Note: the PDK is modified. The flow below ran on IHP SG13G2 with a modified .lib file, in which the cells' delays, pin capacitances and power were randomly rescaled. The results are therefore not those of the original IHP SG13G2. The other PDK files (.lef, .gds, wire RC) are unchanged.

[config.mk]
export PLATFORM = ihp-sg13g2
export DESIGN_NAME = uart_rx_hsk
export DESIGN_NICKNAME = d
export VERILOG_FILES = /design/src/rtl/uart_rx_hsk_pkg.sv /design/src/rtl/bit_sync.sv /design/src/rtl/uart_rx_hsk.sv
export SDC_FILE = /design/constraint.sdc
export NUM_CORES = 1
export LEC_CHECK = 0
export BUFFER_PORTS_ARGS = -buffer_cell sg13g2_buf_2
export CAP_MARGIN = 25
export CORE_MARGIN = 25
export CORE_UTILIZATION = 29
export CTS_CLUSTER_SIZE = 6
export DETAILED_ROUTE_END_ITERATION = 6
export GPL_TIMING_DRIVEN = 0
export LIB_FILES = /design/modified/sg13g2_stdcell_typ_1p20V_25C.lib
export PLACE_DENSITY = 0.47
export RECOVER_POWER = 50
export SLEW_MARGIN = 20
export SYNTH_ARGS = -nofsm -noshare
export SYNTH_HDL_FRONTEND = slang
export SYNTH_SLANG_ARGS = --single-unit
[constraint.sdc]
create_clock -name in_clk -period 2.45 [get_ports in_clk]
set_input_delay 0.1225 -clock in_clk [delete_from_list [all_inputs] [get_ports in_clk]]
set_output_delay 0.1225 -clock in_clk [all_outputs]
set_load 0.005 [all_outputs]
[src/rtl/uart_rx_hsk_pkg.sv]
// Shared encodings for the UART receiver with four-phase output handshake.
// Receive and handshake state constants plus the default bit period.
package uart_rx_hsk_pkg;

    localparam int unsigned CLKS_PER_BIT_DEF = 434;

    localparam logic [2:0] RX_IDLE      = 3'd0;
    localparam logic [2:0] RX_START     = 3'd1;
    localparam logic [2:0] RX_DATA      = 3'd2;
    localparam logic [2:0] RX_STOP      = 3'd3;
    localparam logic [2:0] RX_WAIT_IDLE = 3'd4;

    localparam logic [1:0] HS_IDLE    = 2'd0;
    localparam logic [1:0] HS_REQ     = 2'd1;
    localparam logic [1:0] HS_RELEASE = 2'd2;

endpackage

[src/rtl/bit_sync.sv]
// Two-flop synchronizer for a single asynchronous input.
// Reset value is a parameter so idle-high lines come out of reset idle.
module bit_sync #(
    parameter logic RST_VAL = 1'b1
) (
    input  logic clk_i,
    input  logic rst_i,
    input  logic d_i,
    output logic q_o
);

    logic meta_q;
    logic sync_q;

    // Two-stage capture of the asynchronous input
    always_ff @(posedge clk_i) begin
        if (rst_i) begin
            meta_q <= RST_VAL;
            sync_q <= RST_VAL;
        end else begin
            meta_q <= d_i;
            sync_q <= meta_q;
        end
    end

    assign q_o = sync_q;

endmodule

[src/rtl/uart_rx_hsk.sv]
// 8N1 UART receiver delivering bytes over a four-phase req/ack handshake.
// A frame finishing while the handshake is still busy is dropped as overrun.
module uart_rx_hsk
    import uart_rx_hsk_pkg::*;
#(
    parameter int unsigned CLKS_PER_BIT = CLKS_PER_BIT_DEF
) (
    input  logic       in_clk,
    input  logic       in_rst,
    input  logic       in_rx,
    input  logic       in_rx_enable,
    output logic [7:0] out_data,
    output logic       out_data_hsk_req,
    input  logic       in_data_hsk_ack,
    output logic       out_frame_err,
    output logic       out_overrun
);

    localparam logic [15:0] BIT_LAST  = 16'(CLKS_PER_BIT - 1);
    localparam logic [15:0] HALF_LAST = 16'((CLKS_PER_BIT / 2) - 1);

    logic        rx_s;
    logic [2:0]  rx_q, rx_d;
    logic [15:0] cnt_q, cnt_d;
    logic [2:0]  idx_q, idx_d;
    logic [7:0]  shift_q, shift_d;
    logic        frame_ok;
    logic        frame_bad;

    logic [1:0]  hs_q;
    logic [7:0]  data_q;
    logic        err_q;
    logic        ovr_q;

    bit_sync #(
        .RST_VAL (1'b1)
    ) u_sync (
        .clk_i (in_clk),
        .rst_i (in_rst),
        .d_i   (in_rx),
        .q_o   (rx_s)
    );

    // Receive FSM next state: start qualify, mid-bit sampling, stop check
    always_comb begin
        rx_d      = rx_q;
        cnt_d     = cnt_q;
        idx_d     = idx_q;
        shift_d   = shift_q;
        frame_ok  = 1'b0;
        frame_bad = 1'b0;
        case (rx_q)
            RX_IDLE: begin
                cnt_d = 16'd0;
                idx_d = 3'd0;
                if (!rx_s && in_rx_enable) begin
                    rx_d = RX_START;
                end
            end
            RX_START: begin
                if (cnt_q == HALF_LAST) begin
                    cnt_d = 16'd0;
                    rx_d  = rx_s ? RX_IDLE : RX_DATA;
                end else begin
                    cnt_d = cnt_q + 16'd1;
                end
            end
            RX_DATA: begin
                if (cnt_q == BIT_LAST) begin
                    cnt_d   = 16'd0;
                    shift_d = {rx_s, shift_q[7:1]};
                    idx_d   = idx_q + 3'd1;
                    if (idx_q == 3'd7) begin
                        rx_d = RX_STOP;
                    end
                end else begin
                    cnt_d = cnt_q + 16'd1;
                end
            end
            RX_STOP: begin
                if (cnt_q == BIT_LAST) begin
                    cnt_d = 16'd0;
                    if (rx_s) begin
                        frame_ok = 1'b1;
                        rx_d     = RX_IDLE;
                    end else begin
                        frame_bad = 1'b1;
                        rx_d      = RX_WAIT_IDLE;
                    end
                end else begin
                    cnt_d = cnt_q + 16'd1;
                end
            end
            RX_WAIT_IDLE: begin
                if (rx_s) begin
                    rx_d = RX_IDLE;
                end
            end
            default: begin
                rx_d  = RX_IDLE;
                cnt_d = 16'd0;
                idx_d = 3'd0;
            end
        endcase
    end

    // Receive FSM state registers
    always_ff @(posedge in_clk) begin
        if (in_rst) begin
            rx_q    <= RX_IDLE;
            cnt_q   <= 16'd0;
            idx_q   <= 3'd0;
            shift_q <= 8'h00;
        end else begin
            rx_q    <= rx_d;
            cnt_q   <= cnt_d;
            idx_q   <= idx_d;
            shift_q <= shift_d;
        end
    end

    // Handshake FSM; release-to-idle in the same cycle still counts busy
    always_ff @(posedge in_clk) begin
        if (in_rst) begin
            hs_q   <= HS_IDLE;
            data_q <= 8'h00;
            err_q  <= 1'b0;
            ovr_q  <= 1'b0;
        end else begin
            err_q <= frame_bad;
            ovr_q <= frame_ok && (hs_q != HS_IDLE);
            case (hs_q)
                HS_IDLE: begin
                    if (frame_ok) begin
                        data_q <= shift_q;
                        hs_q   <= HS_REQ;
                    end
                end
                HS_REQ: begin
                    if (in_data_hsk_ack) begin
                        hs_q <= HS_RELEASE;
                    end
                end
                HS_RELEASE: begin
                    if (!in_data_hsk_ack) begin
                        hs_q <= HS_IDLE;
                    end
                end
                default: hs_q <= HS_IDLE;
            endcase
        end
    end

    assign out_data         = data_q;
    assign out_data_hsk_req = (hs_q == HS_REQ);
    assign out_frame_err    = err_q;
    assign out_overrun      = ovr_q;

endmodule

[ihp-sg13g2_excerpts/config.mk]
# Excerpt of ihp-sg13g2/config.mk
# A value set with ?= is a default, which the design's own settings replace.
export DONT_USE_CELLS += \
sg13g2_lgcp_1 \
sg13g2_sighold \
sg13g2_slgcp_1 \
sg13g2_dfrbp_2
export IO_PLACER_V ?= Metal2
export IO_PLACER_H ?= Metal3
export CORE_MARGIN ?= 17.5
export PLACE_DENSITY ?= 0.65
export MIN_ROUTING_LAYER    ?= Metal2
export MAX_ROUTING_LAYER    ?= Metal5
[ihp-sg13g2_excerpts/tech.lef]
# Excerpt of ihp-sg13g2/lef/sg13g2_tech.lef
LAYER Metal2
  TYPE ROUTING ;
  DIRECTION VERTICAL ;
  PITCH 0.48 ;
  WIDTH 0.20 ;
END Metal2
LAYER Metal3
  TYPE ROUTING ;
  DIRECTION HORIZONTAL ;
  PITCH 0.42 ;
  WIDTH 0.20 ;
END Metal3
LAYER Metal4
  TYPE ROUTING ;
  DIRECTION VERTICAL ;
  PITCH 0.48 ;
  WIDTH 0.20 ;
END Metal4
LAYER Metal5
  TYPE ROUTING ;
  DIRECTION HORIZONTAL ;
  PITCH 0.42 ;
  WIDTH 0.20 ;
END Metal5
# Excerpt of ihp-sg13g2/lef/sg13g2_stdcell.lef
SITE CoreSite
  CLASS CORE ;
  SIZE 0.48 BY 3.78 ;
END CoreSite
[ihp-sg13g2_excerpts/setRC.tcl]
# Excerpt of ihp-sg13g2/setRC.tcl
# kohm/um and pF/um, for estimates until the routed wires are extracted.
set_layer_rc -layer Metal2 -resistance 2.53519E-03 -capacitance 1.69121E-04
set_layer_rc -layer Metal3 -resistance 1.54329E-03 -capacitance 1.82832E-04
set_layer_rc -layer Metal4 -resistance 6.31424E-04 -capacitance 1.66454E-04
set_layer_rc -layer Metal5 -resistance 6.84051E-04 -capacitance 8.57431E-05
set_wire_rc -signal -resistance 2.07259E-03 -capacitance 1.73072E-04
set_wire_rc -clock -resistance 2.48603E-03 -capacitance 1.44812E-04
[ihp-sg13g2_excerpts/modified/cells.lib]
/* modified .lib: these are not the original PDK's values */
/* Excerpt of the modified library that the flow read. It holds, for a selection of cell families,
   the type with the most instances after synthesis of the first run. It also covers part of the
   worst setup path after layout of the first run. Delay tables are given for some arcs of that
   path, cut to the rows and columns near its slews and loads. Where several tables fit an arc's
   edges, the slowest sets its delay; tables that set no delay on this path are left out. Further
   tables are examples, with their first few index points only. Other cells, attributes and tables
   are omitted. */
/* /design/modified/sg13g2_stdcell_typ_1p20V_25C.lib (modified) */
library (sg13g2_stdcell_typ_1p20V_25C) {
  delay_model : table_lookup;
  capacitive_load_unit (1,pf);
  leakage_power_unit : "1pW";
  time_unit : "1ns";
  voltage_unit : "1V";
  nom_voltage : 1.2;
  power_lut_template (POWER_7x7ds1) {
    variable_1 : input_transition_time;
    variable_2 : total_output_net_capacitance;
  }
  lu_table_template (TIMING_DELAY_7x7ds1) {
    variable_1 : input_net_transition;
    variable_2 : total_output_net_capacitance;
  }
  power_lut_template (passive_POWER_7x1ds1) {
    variable_1 : input_transition_time;
  }
  cell (sg13g2_a21oi_1) {
    area : 9.072;
    cell_leakage_power : 59.528;
    pin (Y) {
      direction : "output";
      function : "!((A1*A2)+B1)";
      timing () {
        related_pin : "A1";
        timing_sense : negative_unate;
        timing_type : combinational;
        cell_rise (TIMING_DELAY_7x7ds1) {
          index_1 ("0.0186, 0.0966, 0.174");
          index_2 ("0.001, 0.0234");
          values ( \
            "0.0497248, 0.189425", \
            "0.0770067, 0.223832", \
            "0.0919408, 0.252759" \
          );
        }
      }
      internal_power () {
        related_pin : "B1";
        rise_power (POWER_7x7ds1) {
          index_1 ("0.0186, 0.0966");
          index_2 ("0.001, 0.0234");
          values ( \
            "0.00165358, 0.00198351", \
            "0.00160976, 0.00180001" \
          );
        }
      }
    }
    pin (A1) {
      direction : "input";
      capacitance : 0.00250155;
    }
    pin (A2) {
      direction : "input";
      capacitance : 0.00253108;
    }
    pin (B1) {
      direction : "input";
      capacitance : 0.00238898;
    }
  }
  cell (sg13g2_and2_1) {
    area : 9.072;
    cell_leakage_power : 77.0616;
    pin (X) {
      direction : "output";
      function : "(A*B)";
    }
    pin (A) {
      direction : "input";
      capacitance : 0.00211032;
    }
    pin (B) {
      direction : "input";
      capacitance : 0.00210498;
    }
  }
  cell (sg13g2_and3_1) {
    area : 12.7008;
    pin (X) {
      direction : "output";
      function : "(A*B*C)";
      timing () {
        related_pin : "B";
        timing_sense : positive_unate;
        timing_type : combinational;
        cell_rise (TIMING_DELAY_7x7ds1) {
          index_1 ("0.0966, 0.174");
          index_2 ("0.001, 0.0234");
          values ( \
            "0.128483, 0.203909", \
            "0.15103, 0.228105" \
          );
        }
      }
    }
    pin (A) {
      direction : "input";
      capacitance : 0.00210465;
    }
    pin (B) {
      direction : "input";
      capacitance : 0.00208696;
    }
    pin (C) {
      direction : "input";
      capacitance : 0.00209366;
    }
  }
  cell (sg13g2_buf_1) {
    area : 7.2576;
    pin (X) {
      direction : "output";
      function : "A";
      timing () {
        related_pin : "A";
        timing_sense : positive_unate;
        timing_type : combinational;
        cell_rise (TIMING_DELAY_7x7ds1) {
          index_1 ("0.0186, 0.0966");
          index_2 ("0.0234, 0.039");
          values ( \
            "0.110702, 0.152535", \
            "0.143259, 0.18516" \
          );
        }
        cell_fall (TIMING_DELAY_7x7ds1) {
          index_1 ("0.0186, 0.0966, 0.174");
          index_2 ("0.039, 0.0648, 0.108");
          values ( \
            "0.137063, 0.192161, 0.2843", \
            "0.170002, 0.225144, 0.317294", \
            "0.190581, 0.24587, 0.337983" \
          );
        }
      }
    }
    pin (A) {
      direction : "input";
      capacitance : 0.0026708;
    }
  }
  cell (sg13g2_buf_4) {
    area : 14.5152;
    cell_leakage_power : 222.654;
    pin (X) {
      direction : "output";
      function : "A";
    }
    pin (A) {
      direction : "input";
      capacitance : 0.00436854;
    }
  }
  cell (sg13g2_dfrbpq_1) {
    area : 48.9888;
    cell_leakage_power : 290.994;
    pin (Q) {
      direction : "output";
      function : "IQ";
      timing () {
        related_pin : "CLK";
        timing_sense : non_unate;
        timing_type : rising_edge;
        cell_fall (TIMING_DELAY_7x7ds1) {
          index_1 ("0.0186, 0.0966, 0.174");
          index_2 ("0.0234, 0.039, 0.0648");
          values ( \
            "0.154747, 0.180361, 0.222636", \
            "0.182671, 0.208386, 0.250639", \
            "0.201359, 0.227046, 0.269285" \
          );
        }
      }
    }
    pin (CLK) {
      direction : "input";
      capacitance : 0.00229883;
      internal_power () {
        rise_power (passive_POWER_7x1ds1) {
          index_1 ("0.0186, 0.0966, 0.174");
          values ( \
            "0.00695948, 0.00671611, 0.00673275" \
          );
        }
      }
    }
    pin (D) {
      direction : "input";
      capacitance : 0.00117828;
    }
    pin (RESET_B) {
      direction : "input";
      capacitance : 0.00422193;
    }
    ff (IQ,IQN) {
      clear : "RESET_B'";
      clocked_on : "CLK";
      next_state : "D";
    }
  }
  cell (sg13g2_inv_1) {
    area : 5.4432;
    cell_leakage_power : 32.1316;
    pin (Y) {
      direction : "output";
      function : "!(A)";
      timing () {
        related_pin : "A";
        timing_sense : negative_unate;
        timing_type : combinational;
        cell_rise (TIMING_DELAY_7x7ds1) {
          index_1 ("0.0186, 0.0966, 0.174");
          index_2 ("0.001, 0.0234");
          values ( \
            "0.0152179, 0.0628237", \
            "0.0294767, 0.0942605", \
            "0.0365999, 0.119162" \
          );
        }
      }
    }
    pin (A) {
      direction : "input";
      capacitance : 0.0028101;
    }
  }
  cell (sg13g2_mux2_1) {
    area : 18.144;
    cell_leakage_power : 120.706;
    pin (X) {
      direction : "output";
      function : "(!S*A0)+(S*A1)";
      timing () {
        related_pin : "S";
        timing_sense : negative_unate;
        timing_type : combinational;
        when : "(A0 * !A1)";
        cell_rise (TIMING_DELAY_7x7ds1) {
          index_1 ("0.174, 0.3294, 0.6408");
          index_2 ("0.001, 0.0234");
          values ( \
            "0.118701, 0.167225", \
            "0.139278, 0.187846", \
            "0.167731, 0.216467" \
          );
        }
      }
    }
    pin (A0) {
      direction : "input";
      capacitance : 0.00316983;
    }
    pin (A1) {
      direction : "input";
      capacitance : 0.00328846;
    }
    pin (S) {
      direction : "input";
      capacitance : 0.00575735;
    }
  }
  cell (sg13g2_nand2_1) {
    area : 7.2576;
    cell_leakage_power : 49.5598;
    pin (Y) {
      direction : "output";
      function : "!(A*B)";
      internal_power () {
        related_pin : "B";
        rise_power (POWER_7x7ds1) {
          index_1 ("0.0186, 0.0966, 0.174");
          index_2 ("0.001, 0.0234");
          values ( \
            "0.00161125, 0.00173311", \
            "0.00148524, 0.00162067", \
            "0.00158133, 0.00156973" \
          );
        }
      }
    }
    pin (A) {
      direction : "input";
      capacitance : 0.00236646;
    }
    pin (B) {
      direction : "input";
      capacitance : 0.00244206;
    }
  }
  cell (sg13g2_nand4_1) {
    area : 10.8864;
    pin (Y) {
      direction : "output";
      function : "!(A*B*C*D)";
      timing () {
        related_pin : "A";
        timing_sense : negative_unate;
        timing_type : combinational;
        cell_fall (TIMING_DELAY_7x7ds1) {
          index_1 ("0.0966, 0.174");
          index_2 ("0.001, 0.0234");
          values ( \
            "0.0799524, 0.258721", \
            "0.0976349, 0.290635" \
          );
        }
      }
    }
    pin (A) {
      direction : "input";
      capacitance : 0.00235424;
    }
    pin (B) {
      direction : "input";
      capacitance : 0.00246848;
    }
    pin (C) {
      direction : "input";
      capacitance : 0.00248384;
    }
    pin (D) {
      direction : "input";
      capacitance : 0.00245946;
    }
  }
  cell (sg13g2_nor2_1) {
    area : 7.2576;
    cell_leakage_power : 40.6325;
    pin (Y) {
      direction : "output";
      function : "!(A+B)";
    }
    pin (A) {
      direction : "input";
      capacitance : 0.00297987;
    }
    pin (B) {
      direction : "input";
      capacitance : 0.00286068;
    }
  }
  cell (sg13g2_nor4_1) {
    area : 10.8864;
    pin (Y) {
      direction : "output";
      function : "!(A+B+C+D)";
      timing () {
        related_pin : "A";
        timing_sense : negative_unate;
        timing_type : combinational;
        cell_rise (TIMING_DELAY_7x7ds1) {
          index_1 ("0.0186, 0.0966");
          index_2 ("0.001, 0.0234");
          values ( \
            "0.0869025, 0.286952", \
            "0.105871, 0.306505" \
          );
        }
      }
    }
    pin (A) {
      direction : "input";
      capacitance : 0.00292701;
    }
    pin (B) {
      direction : "input";
      capacitance : 0.00294294;
    }
    pin (C) {
      direction : "input";
      capacitance : 0.00291288;
    }
    pin (D) {
      direction : "input";
      capacitance : 0.00277594;
    }
  }
  cell (sg13g2_o21ai_1) {
    area : 9.072;
    cell_leakage_power : 75.984;
    pin (Y) {
      direction : "output";
      function : "!((A1+A2)*B1)";
      timing () {
        related_pin : "A1";
        timing_sense : negative_unate;
        timing_type : combinational;
        cell_rise (TIMING_DELAY_7x7ds1) {
          index_1 ("0.0186, 0.0966, 0.174");
          index_2 ("0.001, 0.0234, 0.039");
          values ( \
            "0.05481, 0.183374, 0.271407", \
            "0.0781856, 0.209946, 0.298211", \
            "0.0933849, 0.232687, 0.321275" \
          );
        }
      }
    }
    pin (A1) {
      direction : "input";
      capacitance : 0.00286582;
    }
    pin (A2) {
      direction : "input";
      capacitance : 0.00283951;
    }
    pin (B1) {
      direction : "input";
      capacitance : 0.00272819;
    }
  }
  cell (sg13g2_or4_1) {
    area : 14.5152;
    cell_leakage_power : 100.528;
    pin (X) {
      direction : "output";
      function : "(A+B+C+D)";
      timing () {
        related_pin : "A";
        timing_sense : positive_unate;
        timing_type : combinational;
        cell_rise (TIMING_DELAY_7x7ds1) {
          index_1 ("0.0186, 0.0966");
          index_2 ("0.001, 0.0234, 0.039");
          values ( \
            "0.063497, 0.12896, 0.170493", \
            "0.103992, 0.169311, 0.210859" \
          );
        }
      }
    }
    pin (A) {
      direction : "input";
      capacitance : 0.00214792;
    }
    pin (B) {
      direction : "input";
      capacitance : 0.00207263;
    }
    pin (C) {
      direction : "input";
      capacitance : 0.00204544;
    }
    pin (D) {
      direction : "input";
      capacitance : 0.0019773;
    }
  }
  cell (sg13g2_tiehi) {
    area : 7.2576;
    cell_leakage_power : 40.6463;
    pin (L_HI) {
      direction : "output";
      function : "1";
    }
  }
  cell (sg13g2_xor2_1) {
    area : 14.5152;
    cell_leakage_power : 101.649;
    pin (X) {
      direction : "output";
      function : "(A^B)";
      timing () {
        related_pin : "A";
        timing_sense : non_unate;
        timing_type : combinational;
        cell_rise (TIMING_DELAY_7x7ds1) {
          index_1 ("0.0186, 0.0966");
          index_2 ("0.001, 0.0234");
          values ( \
            "0.0510918, 0.16588", \
            "0.0759855, 0.194677" \
          );
        }
      }
    }
    pin (A) {
      direction : "input";
      capacitance : 0.00637725;
    }
    pin (B) {
      direction : "input";
      capacitance : 0.00570053;
    }
  }
}
The following results are with the modified .lib, not the original.
# [Yosys cells after proc, flatten, opt, wreduce, memory -nomap -nowiden]
# Cells that the tools add are included.
[word_totals] register_bits=44 output_inout_bits=11
[classes] muxes=22 n_addsub=2 n_reduce_logical=14 n_eq_ne=18 bitwise_logic=3
[op_table] op="$pmux 16 s3" n=1
[op_table] op="$mux 16" n=2
[op_table] op="$mux 3" n=8
[op_table] op="$add 16x1->16 const B" n=1
[op_table] op="$eq 16x8->1 const B" n=1
[op_table] op="$eq 16x9->1 const B" n=1
[op_table] op="$pmux 3 s5" n=1
[op_table] op="$ne 2x2->1 const B" n=7
[op_table] op="$mux 2" n=4
[op_table] op="$eq 3x2->1 const B" n=2
[op_table] op="$eq 3x3->1 const B" n=2
[op_table] op="$pmux 2 s3" n=1
[op_table] op="$pmux 3 s2" n=1
[op_table] op="$reduce_and 2->1" n=3
[op_table] op="$reduce_and 6->1" n=1
[op_table] op="$reduce_or 3->1" n=2
[op_table] op="$mux 1" n=4
[op_table] op="$ne 2x1->1 const B" n=2
[op_table] op="$add 3x1->3 const B" n=1
[op_table] op="$eq 3x1->1 const B" n=1
[op_table] op="$logic_not 3->1" n=1
[op_table] op="$not 1->1" n=3
[op_table] op="$reduce_and 3->1" n=1
[op_table] op="$eq 2x1->1 const B" n=1
[op_table] op="6 further kinds" n=7

# [Longest topological paths before layout]
# Gate-level depths: netlist of the first run.
[logic_depth] depth_word=5 mapped_depth=7 ltp_nobuf=5

# [Cells and area by module]
# A second synthesis of the first run with hierarchy kept.
[unflattened] cells_unflattened=259 area_unflattened_um2=4292.8
[modules_own_cells] mod="uart_rx_hsk" area_each_um2=4169.4 seq_area_each_um2=2057.5 cells_each=254 instances=1
[modules_own_cells] mod="bit_sync" area_each_um2=123.4 seq_area_each_um2=98.0 cells_each=5 instances=1

# [Worst setup path before layout of the first run]
# OpenSTA, ideal clock, no wires.
[synth_timing] kind="reg2reg" startpoint="register cnt_q[9]" endpoint="register idx_q[2]" required_time_ps=2363 stages_incl_launch_ff=8 arrival_time_ps=891 setup_time_ps=87 path_slack_ps=1472 path_cell_list="dfrbpq_1 nor4_2 and3_1 buf_4 nand4_1 buf_4 or4_1 nand3_1"
[synth_via] elab_chain_len=3
[synth_rtl] element="start, declared" line_no="uart_rx_hsk.sv:24" rtl="logic [15:0] cnt_q, cnt_d;"
[synth_rtl] element="start signal, assigned" line_no="uart_rx_hsk.sv:116" rtl="cnt_q <= cnt_d;"
[synth_rtl] element="$eq 16x9->1" line_no="uart_rx_hsk.sv:69" rtl="if (cnt_q == BIT_LAST) begin"
[synth_rtl] element="$ne 2x2->1 (no line)"
[synth_rtl] element="$reduce_and 2->1 (no line)"
[synth_rtl] element="end signal, assigned" line_no="uart_rx_hsk.sv:117" rtl="idx_q <= idx_d;"
[synth_rtl] element="end, declared" line_no="uart_rx_hsk.sv:25" rtl="logic [2:0] idx_q, idx_d;"
# Every way passes these cells.
# A chain may end at the register's enable or synchronous reset.

# [Worst setup path in the final report of the first run]
[layout_timing] startpoint="register cnt_q[9]" endpoint="register data_q[4] (netlist: out_data[4])"
[layout_via] elab_chain_len=4
[layout_rtl] element="$eq 16x9->1" line_no="uart_rx_hsk.sv:81" rtl="if (cnt_q == BIT_LAST) begin"
[layout_rtl] element="$mux 1" line_no="uart_rx_hsk.sv:81"
[layout_rtl] element="$mux 1" line_no="uart_rx_hsk.sv:52" rtl="case (rx_q)"
[layout_rtl] element="$reduce_and 2->1 (no line)"
[layout_rtl] element="end signal, assigned" line_no="uart_rx_hsk.sv:135" rtl="data_q <= shift_q;"
[layout_rtl] element="end, declared" line_no="uart_rx_hsk.sv:31" rtl="logic [7:0] data_q;"
# Every way passes these cells.

# [Use of the excerpt's cells after synthesis of the first run]
[synth_cells_by_type] cell_type="dfrbpq_1" n=44 total_area_um2=2155.5
[synth_cells_by_type] cell_type="nand2_1" n=30 total_area_um2=217.7
[synth_cells_by_type] cell_type="a21oi_1" n=20 total_area_um2=181.4
[synth_cells_by_type] cell_type="nor2_1" n=20 total_area_um2=145.2
[synth_cells_by_type] cell_type="xor2_1" n=11 total_area_um2=159.7
[synth_cells_by_type] cell_type="mux2_1" n=10 total_area_um2=181.4
[synth_cells_by_type] cell_type="and2_1" n=10 total_area_um2=90.7
[synth_cells_by_type] cell_type="o21ai_1" n=10 total_area_um2=90.7
[synth_cells_by_type] cell_type="inv_1" n=7 total_area_um2=38.1
[synth_cells_by_type] cell_type="nand4_1" n=6 total_area_um2=65.3
[synth_cells_by_type] cell_type="or4_1" n=4 total_area_um2=58.1
[synth_cells_by_type] cell_type="buf_4" n=3 total_area_um2=43.5
[synth_cells_by_type] cell_type="and3_1" n=3 total_area_um2=38.1
[synth_cells_by_type] cell_type="buf_1" n=3 total_area_um2=21.8
[synth_cells_by_type] cell_type="nor4_1" n=2 total_area_um2=21.8
[synth_cells_by_type] cell_type="tiehi" n=1 total_area_um2=7.3
[synth_cells_by_type] cell_type="other types (14)" n=58 total_area_um2=631.4
[synth_cells_by_type] cell_type="all cells" n=242 total_area_um2=4147.7

# [Cell delays on the worst setup path of the routed design of the first run]
# Loads are pin plus wire capacitance. Wire resistance can move a delay away from a plain table lookup.
[layout_launch] kind="reg2reg" launch_clock_arrival_ns=0.2244
[layout_path_arcs] cell_type="dfrbpq_1" pins="CLK->Q" edge_in_out="rise->fall" input_wire_delay_ns=0.0000 input_transition_ns=0.0412 load_cap_pF=0.0283 arc_delay_ns=0.1706 out_arrival_ns=0.3951
[layout_path_arcs] cell_type="nor4_1" pins="A->Y" edge_in_out="fall->rise" input_wire_delay_ns=0.0004 input_transition_ns=0.0684 load_cap_pF=0.0071 arc_delay_ns=0.1534 out_arrival_ns=0.5489
[layout_path_arcs] cell_type="and3_1" pins="B->X" edge_in_out="rise->rise" input_wire_delay_ns=0.0001 input_transition_ns=0.1306 load_cap_pF=0.0041 arc_delay_ns=0.1488 out_arrival_ns=0.6978
[layout_path_arcs] cell_type="buf_1" pins="A->X" edge_in_out="rise->rise" input_wire_delay_ns=0.0000 input_transition_ns=0.0368 load_cap_pF=0.0364 arc_delay_ns=0.1527 out_arrival_ns=0.8505
[layout_path_arcs] cell_type="nand4_1" pins="A->Y" edge_in_out="rise->fall" input_wire_delay_ns=0.0009 input_transition_ns=0.1476 load_cap_pF=0.0027 arc_delay_ns=0.1062 out_arrival_ns=0.9576
[layout_path_arcs] cell_type="dlygate4sd2_1" pins="A->X" edge_in_out="fall->fall" input_wire_delay_ns=0.0000 input_transition_ns=0.0840 load_cap_pF=0.0121 arc_delay_ns=0.2446 out_arrival_ns=1.2022
[layout_path_arcs] cell_type="buf_1" pins="A->X" edge_in_out="fall->fall" input_wire_delay_ns=0.0001 input_transition_ns=0.0488 load_cap_pF=0.0620 arc_delay_ns=0.1977 out_arrival_ns=1.4000
[layout_path_arcs] cell_type="mux2_1" pins="S->X" edge_in_out="fall->rise" input_wire_delay_ns=0.0022 input_transition_ns=0.1879 load_cap_pF=0.0025 arc_delay_ns=0.1239 out_arrival_ns=1.5261
[layout_path_arcs] cell_type="and2_1" pins="B->X" edge_in_out="rise->rise" input_wire_delay_ns=0.0000 input_transition_ns=0.0215 load_cap_pF=0.0048 arc_delay_ns=0.0828 out_arrival_ns=1.6089
[layout_capture] arrival_time_ns=1.6090 required_time_ns=2.5905 path_slack_ns=0.9815

The following results are with the modified .lib, not the original.
==> results.py, run 1 <==
metrics = {
    "run_status": {
        "status": "finished, final reports clean",
    },
    "sta": {
        "finalHoldViolCount": 0,
        "finalSetupViolCount": 0,
        "drv_fanout": 0,
        "clock_skew_ps": 5.082,
        "finalCritPeriodShare": 0.5994,
        "hold_slack_ps": 36.06,
        "slew_headroom": 0.8906,
        "tightest_slew_ps": 274.4,
        "max_clock_freq_mhz": 681.0,
        "setup_tns_ps": 0,
        "slew_violations": 0,
        "rsz0062_at_grt": "false",
        "fin_crit_ps": 1469,
    },
    "detailed_routing": {
        "drc": 0,
        "ant_nets": 0,
        "drt_iter0_drc": 47,
        "routed_wl_um": 7136,
        "vias_per_cell": 5.531,
        "first_pass_iters": 4,
        "vias": 1781,
        "wl_per_cell_um": 22.16,
    },
    "clocking": {
        "cts-root-buf": "buf_4",
        "clockBufferDepth": 2,
        "h-tree-depth": 3,
        "cts_hold_buf": 0,
        "clkSinkCount": 44,
        "cts_resized": 0,
        "clkSlewWorstSetupHoldPaths_ps": 40,
        "numCtsBuffers": 9,
        "cts_tree": "built",
        "clk_latency_ps": 230,
        "cts_setup_buffers": 0,
    },
    "run": {
        "maxCapViolCount": 0,
    },
    "power_and_ir_drop": {
        "power_density_nw_per_um2": 221.0,
        "p_int_mw": 0.8036,
        "leakagePower_nw": 401.3,
        "swShare": 0.2388,
        "combPwrFrac": 0.127,
        "vdd_drop_max_mv": 3.412,
        "power_frac_seq": 0.594,
        "p_sw_mw": 0.2522,
        "power_frac_clock": 0.278,
    },
    "layout": {
        "final_util": 0.3426,
        "nets": 325,
        "n_antenna_cell": 0,
        "num-fill-cells": 929,
        "drive_gt1_frac": 0.05590,
        "area_growth_pct": 15.22,
    },
    "logic_synthesis": {
        "synthTopCellsByCount": "44 x dfrbpq_1, 30 x nand2_1, 20 x a21oi_1, 20 x nor2_1, 15 x nand3_1",
        "yosys.area.top_type_share": 0.5197,
        "synth_seq_area_share": 0.5197,
        "ys_types": 30,
        "ys_ff_latch": 44,
        "synth_area_leaders": "dfrbpq_1 52%, nand2_1 5.2%, a21oi_1 4.4%",
        "yosysMostFrequentCell": "dfrbpq_1",
        "syn_area_um2": 4148,
        "ys.flop_type": "dfrbpq_1",
        "post-synth-top-area-cell": "dfrbpq_1",
        "syn_inst": 242,
        "yosysWarnings": 1,
        "synth_area_per_cell_um2": 17.14,
    },
    "floorplan": {
        "core_area_um2": 13950,
        "io_pins": 16,
        "start_util": 0.2973,
        "die_h_um": 169.6,
        "dieArea_um2": 28760,
        "taps": 0,
        "die_width_um": 169.6,
        "row_count": 31,
    },
    "placed_design": {
        "post-dp-hpwl_um": 5456,
        "io_buffer_count": 15,
        "routabilityCongestion": 0.4749,
    },
    "grt": {
        "grt_max_degree": 9,
        "grt_first_pass_wirelength_um": 11700,
        "grt.total_usage": 0.03648,
        "antenna_found_initial": 0,
        "grt-ovfl-total": 0,
        "grt_pass1_vias": 1871,
    },
    "setup_path": {
        "critical_path_arrival_ps": 1610,
        "cp.required_ps": 2590,
        "path_class": "flop to flop",
        "path_max_fanout": 8,
        "end_kind": "flop",
        "worst_setup_path_start_kind": "flop",
    },
    "hold_path": {
        "hold_path.class": "primary input to flop",
    },
}
## final cells by class
| type | instances | area, um2 | share of cell area |
|---|---|---|---|
| clock buffer | 13 | 159.7 | 0.03341 |
| tie | 44 | 319.3 | 0.06682 |
| multi-input combinational | 182 | 1853 | 0.3876 |
| sequential | 44 | 2156 | 0.4510 |
| timing repair buffer | 24 | 179.6 | 0.03759 |
| inverter | 7 | 38.10 | 0.007973 |
| buffer | 8 | 74.39 | 0.01557 |
## critical path, cell delays in order, from the launching register on
cell           delay [ps]
dfrbpq_1              170
nor4_1                150
and3_1                150
buf_1                 150
nand4_1               110
dlygate4sd2_1         240
buf_1                 200
mux2_1                120
and2_1                 80
## power groups by stage
stage	Sequential, mW	Clock, mW	Combinational [mW]
4_1_cts	0.628	0.316	0.135
3_3_place_gp	0.636	0	0.130
2_1_floorplan	0.633	0	0.100
6_report	0.628	0.294	0.134
3_5_place_dp	0.636	0	0.135
5_1_grt	0.628	0.343	0.154
## sequential cells by signal (all words and copies together), names as in the netlist
| register | cells |
|---|---|
| out_data | 8 |
| out_overrun | 1 |
| out_frame_err | 1 |
| u_sync.q_o | 1 |
| cnt_q | 16 |
| rx_q | 3 |
| u_sync.meta_q | 1 |
| shift_q | 8 |
| hs_q | 2 |
| idx_q | 3 |
## cell families after synthesis
logic type | Yosys count | share of synthesized area
compound gates | 37 | 0.08748
xor+xnor | 14 | 0.04899
buf+inv | 15 | 0.02931
flops | 44 | 0.5197
mux | 10 | 0.04374
other cells | 1 | 0.001750
simple gates | 121 | 0.2690
## placed cells by master, fill, tap and decap left out, types with 4 or more instances in the layout
| cell | n |
|---|---|
| tiehi | 44 |
| dfrbpq_1 | 44 |
| nand3_1 | 15 |
| nor2_1 | 20 |
| inv_1 | 7 |
| or4_1 | 4 |
| buf_1 | 30 |
| o21ai_1 | 10 |
| a21o_1 | 4 |
| buf_2 | 4 |
| nand2b_1 | 6 |
| buf_4 | 10 |
| mux2_1 | 10 |
| nor2b_1 | 5 |
| nor3_1 | 10 |
| and2_1 | 10 |
| nand2_1 | 30 |
| nand4_1 | 6 |
| xor2_1 | 11 |
| a21oi_1 | 20 |
## routing by layer
| metal | vias up | wire [um] | GRT usage |
|---|---|---|---|
| Metal3 | 12 | 3246 | 0.05932 |
| Metal1 | 985 | - | - |
| Metal4 | 0 | 94 | 0 |
| Metal5 | - | 0 | 0 |
| Metal2 | 784 | 3794 | 0.08990 |
## metrics by stage
stage	total power, mW	instance area [um2]	cells	setup slack (ps)
final	1.056	4779	322	981.5
after global placement	0.7660	4596	300	1333
after global routing	1.125	4779	322	837.7
after floorplan	0.7329	4460	285	1472
after detailed placement	0.7708	4661	309	1207
after CTS	1.079	4821	322	1195
## path summary, 6_finish.rpt
kind	start	to	slack (ps)	depth (start not counted)
worst max-delay path	cnt_q[9]	out_data[4]	980	8
worst min-delay path	in_rx	u_sync.meta_q	40	2
worst min register to register	u_sync.meta_q	u_sync.q_o	220	1
worst max register to register	cnt_q[9]	out_data[4]	980	8
Note: power is estimated with default switching activity, not from simulation.
==> run 2: changes to the inputs <==
- clock period: 2.45 -> 1.5 ns (I/O delays scaled with it)
The following results are with the modified .lib, not the original.
==> run 2 against run 1 <==
Effect of this change:
- die area is the same
- flip-flop and latch count is the same
- cell count grew 0.62%
- total power grew 64%
- critical endpoint unchanged
- highest routed layer unchanged
==> results.py, run 2 (synthesis gave the netlist of run 1 again) <==
metrics = {
    "sta": {
        "fin_crit_ps": 1271,
        "setup_tns_ps": 0,
        "slew_violations": 0,
        "max_clock_freq_mhz": 786.7,
        "rsz0062_at_grt": "false",
        "finalSetupViolCount": 0,
        "clock_skew_ps": 4.977,
        "tightest_slew_ps": 274.6,
        "drv_fanout": 0,
        "finalHoldViolCount": 0,
        "slew_headroom": 0.8905,
        "finalCritPeriodShare": 0.8474,
    },
    "run_status": {
        "status": "finished, final reports clean",
    },
    "floorplan": {
        "die_width_um": 169.6,
        "taps": 0,
        "die_h_um": 169.6,
        "row_count": 31,
        "start_util": 0.2973,
        "core_area_um2": 13950,
        "dieArea_um2": 28760,
        "io_pins": 16,
    },
    "clocking": {
        "clk_latency_ps": 230,
        "cts_tree": "built",
        "h-tree-depth": 3,
        "clockBufferDepth": 2,
        "clkSinkCount": 44,
        "numCtsBuffers": 9,
        "cts-root-buf": "buf_4",
        "clkSlewWorstSetupHoldPaths_ps": 40,
    },
    "detailed_routing": {
        "first_pass_iters": 4,
        "ant_nets": 0,
        "drc": 0,
        "drt_iter0_drc": 50,
        "wl_per_cell_um": 22.06,
        "vias_per_cell": 5.503,
        "vias": 1783,
        "routed_wl_um": 7148,
    },
    "run": {
        "maxCapViolCount": 0,
    },
    "setup_path": {
        "cpMaxStageDelayCell": "buf_1",
        "end_kind": "flop",
        "path_max_fanout": 8,
        "cp.required_ps": 1640,
        "worst_setup_path_start_kind": "flop",
        "critical_path_arrival_ps": 1410,
        "crit_path_max_incr_delay_ps": 190,
        "crit_chain": "nor4_1 -> and3_1 -> buf_4 -> nand4_1 -> buf_4 -> buf_1 -> mux2_1 -> and2_1",
        "reg2reg_slack_ps": 230,
        "path_class": "flop to flop",
        "crit_top_cell": "buf_4",
    },
    "layout": {
        "n_antenna_cell": 0,
        "final_util": 0.3453,
        "area_growth_pct": 16.14,
        "drive_gt1_frac": 0.05864,
        "layout_common_cells": "44 x dfrbpq_1, 44 x tiehi, 30 x buf_1, 30 x nand2_1",
        "largest_reg_flops": 16,
        "largest_register": "cnt_q",
        "nets": 327,
    },
    "grt": {
        "grt.total_usage": 0.03651,
        "grt_pass1_vias": 1874,
        "grt_first_pass_wirelength_um": 11710,
        "grt-ovfl-total": 0,
        "grt_max_degree": 9,
        "antenna_found_initial": 0,
    },
    "hold_path": {
        "hold_path.class": "primary input to flop",
    },
    "placed_design": {
        "routabilityCongestion": 0.4749,
        "io_buffer_count": 15,
        "post-dp-hpwl_um": 5456,
    },
    "power_and_ir_drop": {
        "leakagePower_nw": 400.3,
        "power_density_nw_per_um2": 358.5,
        "vdd_drop_max_mv": 5.576,
    },
}
==> run 2: stage by stage <==
stage / power [mW] / setup slack [ps] / instances / area [um2] / hold WS (ps)
2_1_floorplan: 1.197 / 522.1 / 285 / 4460 / 154.4
3_3_place_gp: 1.251 / 382.7 / 300 / 4596 / 205.0
5_1_grt: 1.839 / 91.78 / 324 / 4817 / 82.24
3_5_place_dp: 1.259 / 257.1 / 309 / 4661 / 206.8
6_report: 1.727 / 228.9 / 324 / 4817 / 85.91
4_1_cts: 1.765 / 244.9 / 324 / 4854 / 65.78
==> run 2: layout make-up <==
type	count	area (um2)
fillers	927	9132
flip-flops and latches	44	2156
multi-input cells	182	1853
tie cells	44	319.3
repair buffers	26	212.3
clock buffers	13	159.7
plain buffers	8	79.83
inverters	7	38.10
==> run 2: power breakdown <==
group	switching, mW	total [mW]	internal [mW]
logic	0.143	0.221	0.0777
registers	0.0121	1.03	1.01
clock network	0.258	0.481	0.222
total	0.413	1.73	1.31
==> run 2: critical path: cells and delay by family, from the launching register on <==
kind          cells  cell delay [ps]
flops             1              170
buf+inv           3              410
simple gates      4              480
mux               1              120
==> run 2: final timing paths <==
path / end / start / cells past startpoint
max: out_data[4] / cnt_q[9] / 8
min: idx_q[2] / in_rst / 3
max reg2reg: out_data[4] / cnt_q[9] / 8
min reg2reg: u_sync.q_o / u_sync.meta_q / 1
==> run 2: metal layers <==
metal   wire [um]  part of all wire  track usage  up-vias
Metal1          -                 -            -      989
Metal2       3818              0.53      0.08990      781
Metal3       3234              0.45      0.05945       13
Metal4         94             0.013            0        0
Metal5          0                 0            0        -
==> run 2: timing repair <==
| item | 4_1_cts | 5_1_grt |
|---|---|---|
| gates resized for setup | 0 | 0 |
| hold buffers | 2 | 0 |
| endpoints found under the hold margin | 2 | 0 |
| setup buffers | 0 | 0 |
| endpoints found under the setup margin | 0 | 0 |
==> run 3: changes to the inputs <==
- clock period: 1.5 -> 1.2 ns (I/O delays scaled with it)
The following results are with the modified .lib, not the original.
==> run 3 against run 2 <==
Effect of this change:
- non-clock buffer count increased by 2
- first-iteration DRC count up 16%
- clock power grew 25%
- largest power group unchanged
- flip-flop and latch count is the same
- critical path type unchanged
- worst setup slack worse by 140 ps
- total power rose by 25%
- count of clock-buffer cells in the layout did not move
- highest routed layer unchanged
==> results.py, run 3 (synthesis gave the netlist of run 1 again) <==
metrics = {
    "floorplan": {
        "row_count": 31,
        "dieArea_um2": 28760,
        "taps": 0,
        "die_h_um": 169.6,
        "io_pins": 16,
        "start_util": 0.2973,
        "core_area_um2": 13950,
        "die_width_um": 169.6,
    },
    "clocking": {
        "h-tree-depth": 3,
        "cts_tree": "built",
        "clockBufferDepth": 2,
        "clkSlewWorstSetupHoldPaths_ps": 40,
        "clk_latency_ps": 230,
        "cts-root-buf": "buf_4",
        "clkSinkCount": 44,
        "numCtsBuffers": 9,
    },
    "detailed_routing": {
        "drc": 0,
        "first_pass_iters": 4,
        "wl_per_cell_um": 21.90,
        "vias": 1786,
        "drt_iter0_drc": 58,
        "routed_wl_um": 7140,
        "ant_nets": 0,
        "wl_metal2_um": 3810,
        "vias_per_cell": 5.479,
        "wl_metal4_um": 106,
        "wl_metal3_um": 3222,
    },
    "sta": {
        "clock_skew_ps": 4.820,
        "drv_fanout": 0,
        "slew_headroom": 0.8916,
        "max_clock_freq_mhz": 900.6,
        "finalCritPeriodShare": 0.9253,
        "slew_violations": 0,
        "finalHoldViolCount": 0,
        "fin_crit_ps": 1110,
        "tightest_slew_ps": 271.7,
        "finalSetupViolCount": 0,
    },
    "power_and_ir_drop": {
        "leakagePower_nw": 398.5,
        "power_density_nw_per_um2": 444.9,
        "vdd_drop_max_mv": 6.992,
    },
    "grt": {
        "antenna_found_initial": 0,
        "grt.total_usage": 0.03658,
        "grt-ovfl-total": 0,
        "grt_first_pass_wirelength_um": 11740,
        "grt_pass1_vias": 1881,
        "grt_max_degree": 9,
    },
    "layout": {
        "instances_no_fill": 326,
        "drive_gt1_frac": 0.08282,
        "final_util": 0.3489,
        "area_growth_pct": 17.32,
        "largest_register": "cnt_q",
        "final_area_um2": 4866,
        "layout_common_cells": "44 x tiehi, 43 x dfrbpq_1, 30 x nand2_1, 26 x buf_1",
        "n_antenna_cell": 0,
        "final_common_cell": "tiehi",
        "nets": 329,
        "largest_reg_flops": 16,
    },
    "hold_path": {
        "min_path_cells": 3,
        "hold_path.class": "primary input to flop",
    },
    "placed_design": {
        "place_inst": 309,
        "post-dp-hpwl_um": 5456,
        "routabilityCongestion": 0.4749,
        "dpl-instance-area_um2": 4661,
        "io_buffer_count": 15,
    },
    "setup_path": {
        "critical_path_arrival_ps": 1250,
        "end_kind": "flop",
        "path_class": "flop to flop",
        "worst_setup_path_start_kind": "flop",
        "cp.required_ps": 1340,
        "path_max_fanout": 8,
        "rr_worst_depth": 8,
    },
    "run_status": {
        "status": "finished, final reports clean",
    },
    "run": {
        "maxCapViolCount": 0,
    },
}
==> run 3: cell count changes in the layout (fill, tap and decap cells not counted) <==
cell,previous run,this run
buf_1,30,26
buf_2,3,7
buf_4,12,14
dfrbpq_1,44,43
dfrbpq_2,0,1
nor4_1,3,2
nor4_2,3,4
==> run 3: worst paths after layout <==
| check | slack, ps | startpoint | to |
|---|---|---|---|
| worst min-delay path | 70 | in_rst | idx_q[2] |
| worst min register to register | 220 | u_sync.meta_q | u_sync.q_o |
| worst max-delay path | 90 | cnt_q[10] | idx_q[2] |
| worst max register to register | 90 | cnt_q[10] | idx_q[2] |
==> run 3: final cells by class <==
class                   count  area [um2]
repair buffers             28       244.9
flip-flops and latches     44        2157
multi-input cells         182        1863
plain buffers               8       83.46
tie cells                  44       319.3
fillers                   927        9083
clock buffers              13       159.7
inverters                   7       38.10
==> run 3: timing repair <==
action                                  CTS  global route
resized for setup                         3             4
pin swaps                                 0             7
hold buffers                              2             0
endpoints found under the setup margin    8            12
setup buffers                             0             2
hold endpoints to repair                  2             0
==> run 3: worst max-delay path, stage by stage, from the launching register on <==
cell      delay (ps)
dfrbpq_1         160
nor4_2           110
and3_1           130
buf_4            110
nand4_1          110
buf_4            110
buf_4             90
or4_1            170
nand3_1           40
==> run 3: per-layer routing <==
layer,vias to the layer above,share of wire,track usage
Metal5,-,0,0
Metal4,0,0.015,0
Metal3,17,0.45,0.05957
Metal2,774,0.53,0.09005
Metal1,995,-,-
==> run 3: per-stage QoR <==
stage | hold slack, ps | setup WS (ps) | power [mW] | TNS, ps
after floorplan | 139.4 | 222.1 | 1.496 | 0
after global placement | 203.1 | 82.65 | 1.564 | 0
after detailed placement | 205.2 | -42.91 | 1.574 | -261.5
after CTS | 50.78 | 18.44 | 2.206 | 0
after global routing | 67.24 | -1.139 | 2.302 | -1.139
final | 70.61 | 89.64 | 2.165 | 0
==> run 3: report_power, final <==
| part | switching (mW) | internal [mW] | total (mW) |
|---|---|---|---|
| registers | 0.0153 | 1.27 | 1.28 |
| clock network | 0.324 | 0.278 | 0.603 |
| logic | 0.180 | 0.100 | 0.280 |
| total | 0.520 | 1.64 | 2.16 |
